File: src/rtl/eth_rx_frame_ctrl.sv
// eth_rx_frame_ctrl: assembles RMII dibits into bytes, strips FCS, writes payload to a circular RAM and commits or rewinds each frame
module eth_rx_frame_ctrl #(
  parameter int ADDR_WIDTH = 12,
  parameter int MIN_LEN = 64,
  parameter int MAX_LEN = 1518,
  parameter int CNT_WIDTH = 8
) (
  input  logic                  clk,
  input  logic                  reset,
  input  logic [1:0]            in_dibit,
  input  logic                  in_clk,
  input  logic                  in_done,
  input  logic [ADDR_WIDTH-1:0] rd_ptr,
  output logic                  wr_en,
  output logic [ADDR_WIDTH-1:0] wr_addr,
  output logic [7:0]            wr_data,
  output logic                  desc_valid,
  input  logic                  desc_ready,
  output logic [ADDR_WIDTH-1:0] desc_addr,
  output logic [10:0]           desc_len,
  output logic [CNT_WIDTH-1:0]  cnt_ok,
  output logic [CNT_WIDTH-1:0]  cnt_crc_err,
  output logic [CNT_WIDTH-1:0]  cnt_drop
);
  typedef enum logic [1:0] {IDLE, RECV, DROP, CHECK} state_t;
  localparam logic [10:0] MIN_L = 11'(MIN_LEN);
  localparam logic [10:0] MAX_L = 11'(MAX_LEN);
  state_t state_q, state_d;
  logic [31:0] crc_q, crc_d, base_crc;
  logic [1:0] dcnt_q, dcnt_d, base_dcnt;
  logic [5:0] part_q, part_d;
  logic [7:0] nbyte;
  logic [3:0][7:0] dl_q, dl_d;
  logic [10:0] len_q, len_d, base_len;
  logic [ADDR_WIDTH-1:0] wr_ptr_q, wr_ptr_d, commit_q, commit_d, start_q, start_d, nxt_ptr;
  logic [ADDR_WIDTH-1:0] wr_addr_q, wr_addr_d, desc_addr_q, desc_addr_d;
  logic wr_en_q, wr_en_d, desc_valid_q, desc_valid_d, take, good, pending;
  logic [7:0] wr_data_q, wr_data_d;
  logic [10:0] desc_len_q, desc_len_d;
  logic [CNT_WIDTH-1:0] ok_q, ok_d, err_q, err_d, drop_q, drop_d;

  function automatic logic [31:0] crc_step(input logic [31:0] c, input logic [1:0] d);
    logic [31:0] r;
    r = c;
    for (int i = 0; i < 2; i++) r = (r >> 1) ^ ((r[0] ^ d[i]) ? 32'hEDB88320 : 32'h0);
    return r;
  endfunction

  function automatic logic [CNT_WIDTH-1:0] sat_inc(input logic [CNT_WIDTH-1:0] c);
    return (&c) ? c : c + 1'b1;
  endfunction

  // next-state, byte assembly, CRC, RAM writes and frame commit/rewind
  always_comb begin
    state_d = state_q;
    base_crc = (state_q == RECV) ? crc_q : 32'hFFFFFFFF;
    base_len = (state_q == RECV) ? len_q : 11'd0;
    base_dcnt = (state_q == RECV) ? dcnt_q : 2'd0;
    crc_d = base_crc;
    len_d = base_len;
    dcnt_d = base_dcnt;
    part_d = part_q;
    dl_d = dl_q;
    nbyte = {in_dibit, part_q};
    nxt_ptr = wr_ptr_q + 1'b1;
    wr_ptr_d = wr_ptr_q;
    commit_d = commit_q;
    start_d = start_q;
    wr_en_d = 1'b0;
    wr_addr_d = wr_addr_q;
    wr_data_d = wr_data_q;
    pending = desc_valid_q && !desc_ready;
    desc_valid_d = pending;
    desc_addr_d = desc_addr_q;
    desc_len_d = desc_len_q;
    ok_d = ok_q;
    err_d = err_q;
    drop_d = drop_q;
    take = in_clk && (state_q == IDLE || state_q == RECV);
    good = (crc_q == 32'hDEBB20E3) && len_q >= MIN_L && len_q <= MAX_L && dcnt_q == 2'd0;
    if (state_q == IDLE && in_clk) begin
      state_d = RECV;
      start_d = commit_q;
    end
    if (take) begin
      crc_d = crc_step(base_crc, in_dibit);
      dcnt_d = base_dcnt + 1'b1;
      part_d = nbyte[7:2];
      if (base_dcnt == 2'd3) begin
        len_d = base_len + 1'b1;
        dl_d = {dl_q[2:0], nbyte};
        if (base_len >= MAX_L) state_d = DROP;
        else if (base_len >= 11'd4) begin
          if (nxt_ptr == rd_ptr) state_d = DROP;
          else begin
            wr_en_d = 1'b1;
            wr_addr_d = wr_ptr_q;
            wr_data_d = dl_q[3];
            wr_ptr_d = nxt_ptr;
          end
        end
      end
    end
    if (state_q == RECV && in_done) state_d = CHECK;
    if (state_q == DROP && in_done) begin
      wr_ptr_d = commit_q;
      drop_d = sat_inc(drop_q);
      state_d = IDLE;
    end
    if (state_q == CHECK) begin
      state_d = IDLE;
      if (good && !pending) begin
        commit_d = wr_ptr_q;
        desc_addr_d = start_q;
        desc_len_d = len_q - 11'd4;
        desc_valid_d = 1'b1;
        ok_d = sat_inc(ok_q);
      end else begin
        wr_ptr_d = commit_q;
        drop_d = good ? sat_inc(drop_q) : drop_q;
        err_d = good ? err_q : sat_inc(err_q);
      end
    end
  end

  // state and output registers
  always_ff @(posedge clk) begin
    if (reset) begin
      state_q <= IDLE;
      crc_q <= 32'hFFFFFFFF;
      dcnt_q <= '0;
      part_q <= '0;
      dl_q <= '0;
      len_q <= '0;
      wr_ptr_q <= '0;
      commit_q <= '0;
      start_q <= '0;
      wr_en_q <= 1'b0;
      wr_addr_q <= '0;
      wr_data_q <= '0;
      desc_valid_q <= 1'b0;
      desc_addr_q <= '0;
      desc_len_q <= '0;
      ok_q <= '0;
      err_q <= '0;
      drop_q <= '0;
    end else begin
      state_q <= state_d;
      crc_q <= crc_d;
      dcnt_q <= dcnt_d;
      part_q <= part_d;
      dl_q <= dl_d;
      len_q <= len_d;
      wr_ptr_q <= wr_ptr_d;
      commit_q <= commit_d;
      start_q <= start_d;
      wr_en_q <= wr_en_d;
      wr_addr_q <= wr_addr_d;
      wr_data_q <= wr_data_d;
      desc_valid_q <= desc_valid_d;
      desc_addr_q <= desc_addr_d;
      desc_len_q <= desc_len_d;
      ok_q <= ok_d;
      err_q <= err_d;
      drop_q <= drop_d;
    end
  end

  assign wr_en = wr_en_q;
  assign wr_addr = wr_addr_q;
  assign wr_data = wr_data_q;
  assign desc_valid = desc_valid_q;
  assign desc_addr = desc_addr_q;
  assign desc_len = desc_len_q;
  assign cnt_ok = ok_q;
  assign cnt_crc_err = err_q;
  assign cnt_drop = drop_q;
endmodule

File: config.mk
export PLATFORM = asap7
export DESIGN_NAME = eth_rx_frame_ctrl
export DESIGN_NICKNAME = d
export VERILOG_FILES = /design/src/rtl/eth_rx_frame_ctrl.sv
export SDC_FILE = /design/constraint.sdc
export NUM_CORES = 1
export LEC_CHECK = 0
export BUFFER_PORTS_ARGS = -buffer_cell BUFx4_ASAP7_75t_R
export CORE_UTILIZATION = 60
export CORNER = TC
export CTS_CLUSTER_DIAMETER = 5
export DETAILED_ROUTE_END_ITERATION = 8
export PLACE_DENSITY_LB_ADDON = 0.1
export REMOVE_ABC_BUFFERS = 1
export SKIP_CTS_REPAIR_TIMING = 1
export SYNTH_ARGS = -nofsm -noshare
export SYNTH_HDL_FRONTEND = slang
export SYNTH_SLANG_ARGS = --single-unit
File: constraint.sdc
# times in ps, capacitances in fF
create_clock -name clk -period 810 [get_ports clk]
set_input_delay 81 -clock clk [delete_from_list [all_inputs] [get_ports clk]]
set_output_delay 81 -clock clk [all_outputs]
set_load 1 [all_outputs]
==> flow_summary.toml, run 1 <==
[status]
outcome = "finished clean"

[floorplanning]
die_area_um2 = 291.0
core_um2 = 222.9
die_y_um = 17.06
num_io_pins = 88
start_util_pct = 61.05
die_w_um = 17.06
std_cell_rows = 55

[cts]
clock_latency_ps = 87
clock_sinks = 190
clkTransAtPathRegs_ps = 21
cts_buffer_depth = 2
root_buffer = "BUFx4"
htreeDepth = 4
cts_tree = "done"
cts_buffers = 17

[logic_synthesis]
synth_area_um2 = 136.1
synthCells = 1067
synth.top_cell.area_share_pct = 40.71
synth_warnings = 1
yosys.area.top_type = "DFFHQNx1"
ys_ff_latch = 190
post_synth_num_cell_types = 36
seq_area_frac_synth_pct = 40.71
synthFlopType = "DFFHQNx1"
syn_avg_cell_area_um2 = 0.1275
synth_area_leaders = "DFFHQNx1 41%, OA211x2 10%, NAND2x1 9.4%, INVx1 4.5%, BUFx2 3.9%"
synth-async-reset-ratio_pct = 0

[flow_run]
cap_violations = 0

[worst_setup_path]
cp-end-kind = "flip-flop"
arrival_ps = 601
reg2reg_from = "wr_ptr_q[2]"
timing.critical_path.from = "wr_ptr_q[2]"
cp-start-kind = "flip-flop"
required_ps = 888
crit_fanout = 39
critPathKind = "reg2reg"

[place]
placedInstanceArea_um2 = 142.8
dp_slack_ps = 297.6
port_buffers = 87
gp_congestion = 0.5655
place.detailed.hpwl_um = 1597

[timing]
worst_pin_slew_ps = 261.4
holdWs_ps = 36.33
finalCriticalPeriod_ps = 523.1
relSlewSlack_pct = 18.32
finalHoldViolCount = 0
fin_ws_ps = 286.9
period_share_pct = 64.58
grt_setup_unrepaired = "no"
setup_viol = 0
slew_viol_final = 0
fin_tns_setup_ps = 0
fmax_mhz = 1912
fin_skew_ps = 7.700

[global_routing]
grt_pass1_vias = 8300
grt_max_degree = 120
overflow = 0
grtUsageTotal_pct = 10.37
grt_pass1_wl_um = 3943

[route]
drt-total-wl_um = 2450
drt_iter0_markers = 429
viasPerCell = 7.554
wire_per_inst_um = 2.003
vias = 9239
ant_nets = 0
drc_errors = 0
drtPass1Iterations = 4

[cells_and_area]
drive_gt1_share_pct = 30.37
layout.nets = 1119
layout_common_cells = "190 x DFFHQNx1, 147 x NAND2x1, 138 x INVx1"
area_growth_pct = 9.771
n_antenna_cell = 0
design_area_um2 = 149.4
final_common_cell = "DFFHQNx1"

[power_and_ir_drop]
power_uw = 562.2
p_leak_uw = 0.1448
ir_drop_mv = 1.620
power_density_nw_per_um2 = 3764

[worst_hold_path]
hp-start = "desc_ready"
hold_class = "in2reg"
==> critical path: stages (launching register included) <==
cell and delay (ps):
DFFHQNx1 78, OR4x1 101, OR4x1 64, AO33x2 42, OR5x1 49, OA31x2 81, AND5x1 57, OR4x1 35
==> registers in the layout, summed over array words and instances, names as in the netlist <==
signal / count
cnt_crc_err: 8
wr_ptr_q: 12
state_q: 2
cnt_ok: 8
desc_addr: 12
wr_addr: 12
wr_data: 8
desc_valid: 1
part_q: 6
commit_q: 12
wr_en: 1
cnt_drop: 8
len_q: 11
start_q: 12
crc_q: 32
dcnt_q: 2
desc_len: 11
dl_q: 32
==> routing by layer <==
layer | GRT usage (%) | routed length [um] | vias to the layer above | share of wire (%)
M6 | 0 | 0 | 0 | 0
M1 | - | - | 3718 | -
M4 | 2.027 | 178 | 70 | 7.3
M5 | 2.738 | 67 | 0 | 2.7
M7 | 0 | 0 | - | 0
M3 | 20.17 | 1175 | 400 | 48
M2 | 25.73 | 1028 | 5051 | 42
==> final timing paths <==
kind,end,slack (ps),cells past startpoint
hold / removal,desc_valid,36,3
hold reg to reg,cnt_crc_err[6],56,1
setup / recovery,wr_ptr_q[1],287,7
setup reg to reg,wr_ptr_q[1],287,7
==> synthesized netlist by cell type, types with 2 or more instances <==
| master | number |
|---|---|
| AOI211x1 | 7 |
| XOR2x2 | 8 |
| NAND2x1 | 147 |
| AOI221x1 | 2 |
| AO21x1 | 60 |
| OA21x2 | 13 |
| NAND3x1 | 2 |
| INVx1 | 139 |
| AO32x1 | 18 |
| AO211x2 | 2 |
| OR2x2 | 20 |
| OAI21x1 | 13 |
| BUFx3 | 3 |
| AO31x2 | 3 |
| AOI21x1 | 10 |
| BUFx2 | 73 |
| OR4x1 | 24 |
| AND2x2 | 21 |
| NOR3x1 | 4 |
| XNOR2x2 | 24 |
| OR3x1 | 52 |
| OR5x1 | 5 |
| AND3x1 | 30 |
| OA211x2 | 119 |
| AND4x1 | 12 |
| DFFHQNx1 | 190 |
| AO221x1 | 6 |
| AO22x1 | 6 |
| AND5x1 | 8 |
| NOR2x1 | 40 |
==> layout make-up <==
| cell class | count | area (um2) |
|---|---|---|
| clock buffer | 19 | 4.010 |
| clock inverter | 13 | 2.581 |
| fill | 1212 | 73.54 |
| inverter | 139 | 6.109 |
| multi-input combinational | 660 | 68.76 |
| sequential | 190 | 55.40 |
| tap | 110 | 3.208 |
| timing repair buffer | 92 | 9.317 |
==> cells by family after synthesis <==
logic type / share of synthesized area, %
AO/OA/AOI/OAI: 22.31
XOR/XNOR: 3.771
AND/OR/NAND/NOR: 24.45
flip-flops: 40.71
buffers and inverters: 8.764
==> through the flow <==
| step | instances | utilization, % |
|---|---|---|
| finish | 1223 | 67.01 |
| global route | 1223 | 67.01 |
| CTS | 1223 | 67.01 |
| detailed placement | 1191 | 64.05 |
| global placement | 1191 | 64.05 |
| floorplan | 989 | - |
==> where the power goes <==
part	internal, uW	leakage (uW)	switching (uW)	total (uW)
Clock	116	0.00821	121	237
Combinational	15.3	0.0950	21.7	37.1
Sequential	283	0.0416	4.93	288
Total	414	0.145	148	562
Note: power is estimated with default switching activity, not from simulation.
==> run 2: changes to the inputs <==
CORE_UTILIZATION = 54   (was 60)
clock period = 460 ps   (was 810 ps; I/O delays follow)
==> run 2 against run 1 <==
Non-clock buffer count increased by 24; wire length increased by 2.8%; die area increased by 9.8%; sequential power increased by 75%; total power increased by 78%; cell count increased by 2.5%; combinational power increased by 86%; worst setup slack got worse by 260 ps; maximum frequency increased by 20%; largest cell class unchanged.
==> flow_summary.toml, run 2 (same netlist as run 1, synthesis figures left out) <==
[status]
outcome = "finished clean"

[route]
drc_errors = 0
drtPass1Iterations = 4
wire_per_inst_um = 2.010
ant_nets = 0
vias = 9298
drt_iter0_markers = 235
viasPerCell = 7.421
drt-total-wl_um = 2518

[worst_setup_path]
required_ps = 540
crit_chain = "OR3x1 > OR4x1 > AO33x2 > OR5x1 > OA31x2 > BUFx3 > AND5x1 > OR4x1"
cpMostUsedCell = "OR4x1"
cp-start-kind = "flip-flop"
r2r_slack_ps = 26
arrival_ps = 514
critPathKind = "reg2reg"
cp-end-kind = "flip-flop"
crit_family = "simple AND/OR/NAND/NOR gates"
timing.critical_path.from = "wr_ptr_q[4]"
crit_buf_inv = 1
crit_fanout = 10
cp_slowest_cell = "DFFHQNx1"
cp_slowest_stage_delay_ps = 83
cp.depth = 8
reg2reg_from = "wr_ptr_q[4]"
r2r_cells = 8
r2r-end = "wr_ptr_q[1]"

[cells_and_area]
drive_gt1_share_pct = 31.84
area_growth_pct = 11.92
final_common_cell = "DFFHQNx1"
layout.nets = 1143
design_area_um2 = 152.3
layout_common_cells = "190 x DFFHQNx1, 147 x NAND2x1, 138 x INVx1"
reg_top3 = "crc_q (32), dl_q (32)"
instances_no_fill = 1253
nFillCells = 1341
n_antenna_cell = 0

[worst_hold_path]
min_path_cells = 3
min_to = "crc_q[12]"
hold_class = "in2reg"
hp-start = "in_clk"

[timing]
fin_tns_setup_ps = 0
setup_viol = 0
fin_skew_ps = 7.164
worst_pin_slew_ps = 203.4
period_share_pct = 94.44
grt_setup_unrepaired = "no"
slew_viol_final = 0
relSlewSlack_pct = 36.43
finalCriticalPeriod_ps = 434.4
finalHoldViolCount = 0
holdWs_ps = 4.784
fmax_mhz = 2302

[power_and_ir_drop]
p_leak_uw = 0.1494
power_density_nw_per_um2 = 6554
ir_drop_mv = 2.318
power_uw = 998.2

[floorplanning]
num_io_pins = 88
core_um2 = 247.8
start_util_pct = 54.93
die_w_um = 17.88
std_cell_rows = 58
die_y_um = 17.88
die_area_um2 = 319.5

[cts]
clkTransAtPathRegs_ps = 22
clock_latency_ps = 88
cts_tree = "done"
cts_buffer_depth = 2
htreeDepth = 4
clock_sinks = 190
cts_buffers = 17
root_buffer = "BUFx4"

[place]
placedInstanceArea_um2 = 145.0
port_buffers = 87
place.detailed.hpwl_um = 1669
dp.cells = 1218
gp_congestion = 0.5721

[flow_run]
cap_violations = 0

[global_routing]
grt_pass1_wl_um = 4041
grtUsageTotal_pct = 9.517
grt_pass1_vias = 8217
grt_max_degree = 82
overflow = 0
-- run 2: cell types whose count changed in the layout (fill, tap and decap cells not counted), moves of 2 or more --
cell          delta
BUFx2            +3
INVx5            -3
BUFx6f           +3
INVx8            +3
CKINVDCx9p33     +2
CKINVDCx5p33     -2
CKINVDCx11       +2
BUFx3           +18
-- run 2: cell type report --
class                      instances  area [um2]  area share, %
multi-input combinational        660       68.76          45.14
clock inverter                    15       3.747          2.460
timing repair buffer             116       11.55          7.581
tap                              116       3.383          2.221
inverter                         139       6.109          4.011
sequential                       190       55.40          36.37
clock buffer                      17       3.368          2.211
-- run 2: metrics by stage --
step           worst slack (ps)  util, %
5_1_grt                   15.98    61.47
6_report                  25.57    61.47
3_5_place_dp              37.64    58.51
3_3_place_gp              39.99    58.51
2_1_floorplan            -134.8        -
4_1_cts                   29.29    61.39
-- run 2: worst max-delay path by stage --
stage                             end
after floorplan           wr_ptr_q[1]
after global placement    wr_ptr_q[1]
after detailed placement  wr_ptr_q[1]
after CTS                 wr_ptr_q[1]
after global routing      wr_ptr_q[1]
final                     wr_ptr_q[1]
-- run 2: worst reg2reg max path: cells and delay by family, from the launching register on --
family	cells	stage delay, ps
AO/OA/AOI/OAI	2	85
flip-flops	1	83
AND/OR/NAND/NOR	5	222
buffers and inverters	1	37
-- run 2: metal layers --
metal,global-route usage (%),vias to the layer above,wire [um]
M7,0,-,0
M6,0,0,0
M5,2.127,0,52
M4,2.252,85,203
M3,18.01,411,1196
M2,24.25,5036,1066
M1,-,3766,-
-- run 2: power by group --
| part | leakage (uW) | switching (uW) | internal [uW] |
|---|---|---|---|
| registers | 0.0416 | 7.35 | 497 |
| clock network | 0.00829 | 239 | 186 |
| logic | 0.0995 | 40.4 | 28.4 |
==> run 3: changes to the inputs <==
ABC_AREA = 1   (was not set)
CORE_UTILIZATION = 55   (was 54)
==> run 3 against run 2 <==
Register-to-register slack better by 28 ps; clock skew up 1.9 ps; area after synthesis up 4.1%; clock power about the same; critical path type unchanged; largest cell class unchanged.
==> flow_summary.toml, run 3 <==
[status]
outcome = "finished clean"

[logic_synthesis]
synth_warnings = 1
post_synth_num_cell_types = 33
seq_area_frac_synth_pct = 39.11
syn_avg_cell_area_um2 = 0.1235
synthCells = 1147
ys_ff_latch = 190
yosysMostFrequentCell = "DFFHQNx1"
synth-async-reset-ratio_pct = 0
synthTopCellsByCount = "190 x DFFHQNx1, 187 x INVx1, 124 x OA21x2"
synth_area_leaders = "DFFHQNx1 39%, OA21x2 8.9%, AOI21x1 6.4%, AO21x1 6.2%, INVx1 5.8%"
synthFlopType = "DFFHQNx1"
synth_area_um2 = 141.6
yosys.area.top_type = "DFFHQNx1"
synth.top_cell.area_share_pct = 39.11

[power_and_ir_drop]
p_leak_uw = 0.1507
power_density_nw_per_um2 = 6788
ir_drop_mv = 3.627

[floorplanning]
core_um2 = 254.6
std_cell_rows = 59
die_area_um2 = 325.7
die_w_um = 18.05
num_io_pins = 88
start_util_pct = 55.63
die_y_um = 18.05

[global_routing]
overflow = 0
grt_pass1_vias = 8731
grt_max_degree = 58
grtUsageTotal_pct = 9.466
grt_pass1_wl_um = 4120

[timing]
finalCriticalPeriod_ps = 406.0
period_share_pct = 88.26
setup_viol = 0
fin_skew_ps = 9.092
fmax_mhz = 2463
relSlewSlack_pct = 21.50
worst_pin_slew_ps = 251.2
slew_viol_final = 0
fin_tns_setup_ps = 0
grt_setup_unrepaired = "no"
finalHoldViolCount = 0
holdWs_ps = 5.474

[cells_and_area]
instances_no_fill = 1336
final_common_cell = "DFFHQNx1"
nFillCells = 1350
layout.nets = 1224
multi_input_comb_area_um2 = 72.36
regArea_um2 = 55.40
area_growth_pct = 11.85
layout_common_cells = "190 x DFFHQNx1, 186 x INVx1, 124 x OA21x2"
n_antenna_cell = 0
drive_gt1_share_pct = 28.65
design_area_um2 = 158.4
reg_top3 = "crc_q (32), dl_q (32)"

[cts]
root_buffer = "BUFx4"
clock_sinks = 190
clkTransAtPathRegs_ps = 20
cts_buffer_depth = 2
clock_latency_ps = 89
cts_tree = "done"
htreeDepth = 4
cts_buffers = 17

[place]
port_buffers = 87
gp_congestion = 0.5461
place.detailed.hpwl_um = 1727
dp.cells = 1301
placedInstanceArea_um2 = 150.4

[worst_setup_path]
critPathKind = "reg2reg"
cp_slowest_stage_delay_ps = 80
required_ps = 531
crit_fanout = 15
cpMostUsedCell = "NOR2x1"
timing.critical_path.from = "wr_ptr_q[2]"
reg2reg_from = "wr_ptr_q[2]"
cp_slowest_cell = "DFFHQNx1"
cp-start-kind = "flip-flop"
arrival_ps = 477
crit_chain = "NOR2x1 > NAND2x2 > NOR2x1 > AO21x1 > NAND2x1 > XNOR2x2 > NOR2x2 > AOI21x1 > INVx2 > NOR2x1 > XOR2x2 > AOI21x1"
cp-end-kind = "flip-flop"

[route]
drtPass1Iterations = 6
vias = 9398
viasPerCell = 7.034
drc_errors = 0
ant_nets = 0
drt-total-wl_um = 2518
wire_per_inst_um = 1.885
drt_iter0_markers = 255

[worst_hold_path]
hold_class = "in2reg"
hp-start = "desc_ready"

[flow_run]
cap_violations = 0
-- run 3: cell count changes after synthesis, moves of 27 or more --
| cell | previous run | this run |
|---|---|---|
| OA21x2 | 13 | 124 |
| OA211x2 | 119 | 15 |
| NAND2x1 | 147 | 68 |
| AOI21x1 | 10 | 78 |
| AND3x1 | 30 | 82 |
| INVx1 | 139 | 187 |
| AO21x1 | 60 | 100 |
| OAI21x1 | 13 | 40 |
-- run 3: critical path, delay by kind of cell (launching register included) --
kind | cells | cell delay, ps
AO/OA/AOI/OAI | 3 | 57
AND/OR/NAND/NOR | 6 | 141
buffers and inverters | 1 | 37
flip-flops | 1 | 80
XOR/XNOR | 2 | 71
-- run 3: final timing paths --
check	endpoint	slack (ps)	depth (start not counted)
min reg2reg	dl_q[26]	51	1
max	wr_ptr_q[11]	54	12
min	desc_valid	5	3
max reg2reg	wr_ptr_q[11]	54	12
-- run 3: per-stage QoR --
step	setup WS [ps]	power (uW)	util (%)
finish	54.02	1075	62.22
global route	38.42	1100	62.22
CTS	55.74	1079	62.13
detailed placement	60.25	669.1	59.05
global placement	64.53	668.4	59.05
floorplan	-155.4	644.4	-
-- run 3: layout make-up --
| class | count | area share, % |
|---|---|---|
| sequential | 190 | 34.97 |
| clock buffer | 17 | 2.126 |
| multi-input combinational | 698 | 45.67 |
| timing repair buffer | 107 | 6.902 |
| inverter | 191 | 5.329 |
| tap | 118 | 2.172 |
| clock inverter | 15 | 2.825 |
-- run 3: report_power, final --
group / leakage (uW) / internal, uW / switching (uW)
combinational: 0.101 / 56.5 / 74.8
sequential: 0.0417 / 506 / 12.3
clock: 0.00830 / 187 / 239
total: 0.151 / 749 / 326
-- run 3: layer usage --
layer	global-route usage (%)	wire (um)	vias up
M7	0	0	-
M6	0	0	0
M5	1.694	42	0
M4	2.180	179	54
M3	19.02	1233	393
M2	23.24	1062	5080
M1	-	-	3871
-- run 3: kinds of logic after synthesis --
kind of cell           share of synthesized area (%)
AO/OA/AOI/OAI                                  26.68
AND/OR/NAND/NOR                                20.64
buffers and inverters                          9.799
flip-flops                                     39.11
XOR/XNOR                                       3.767
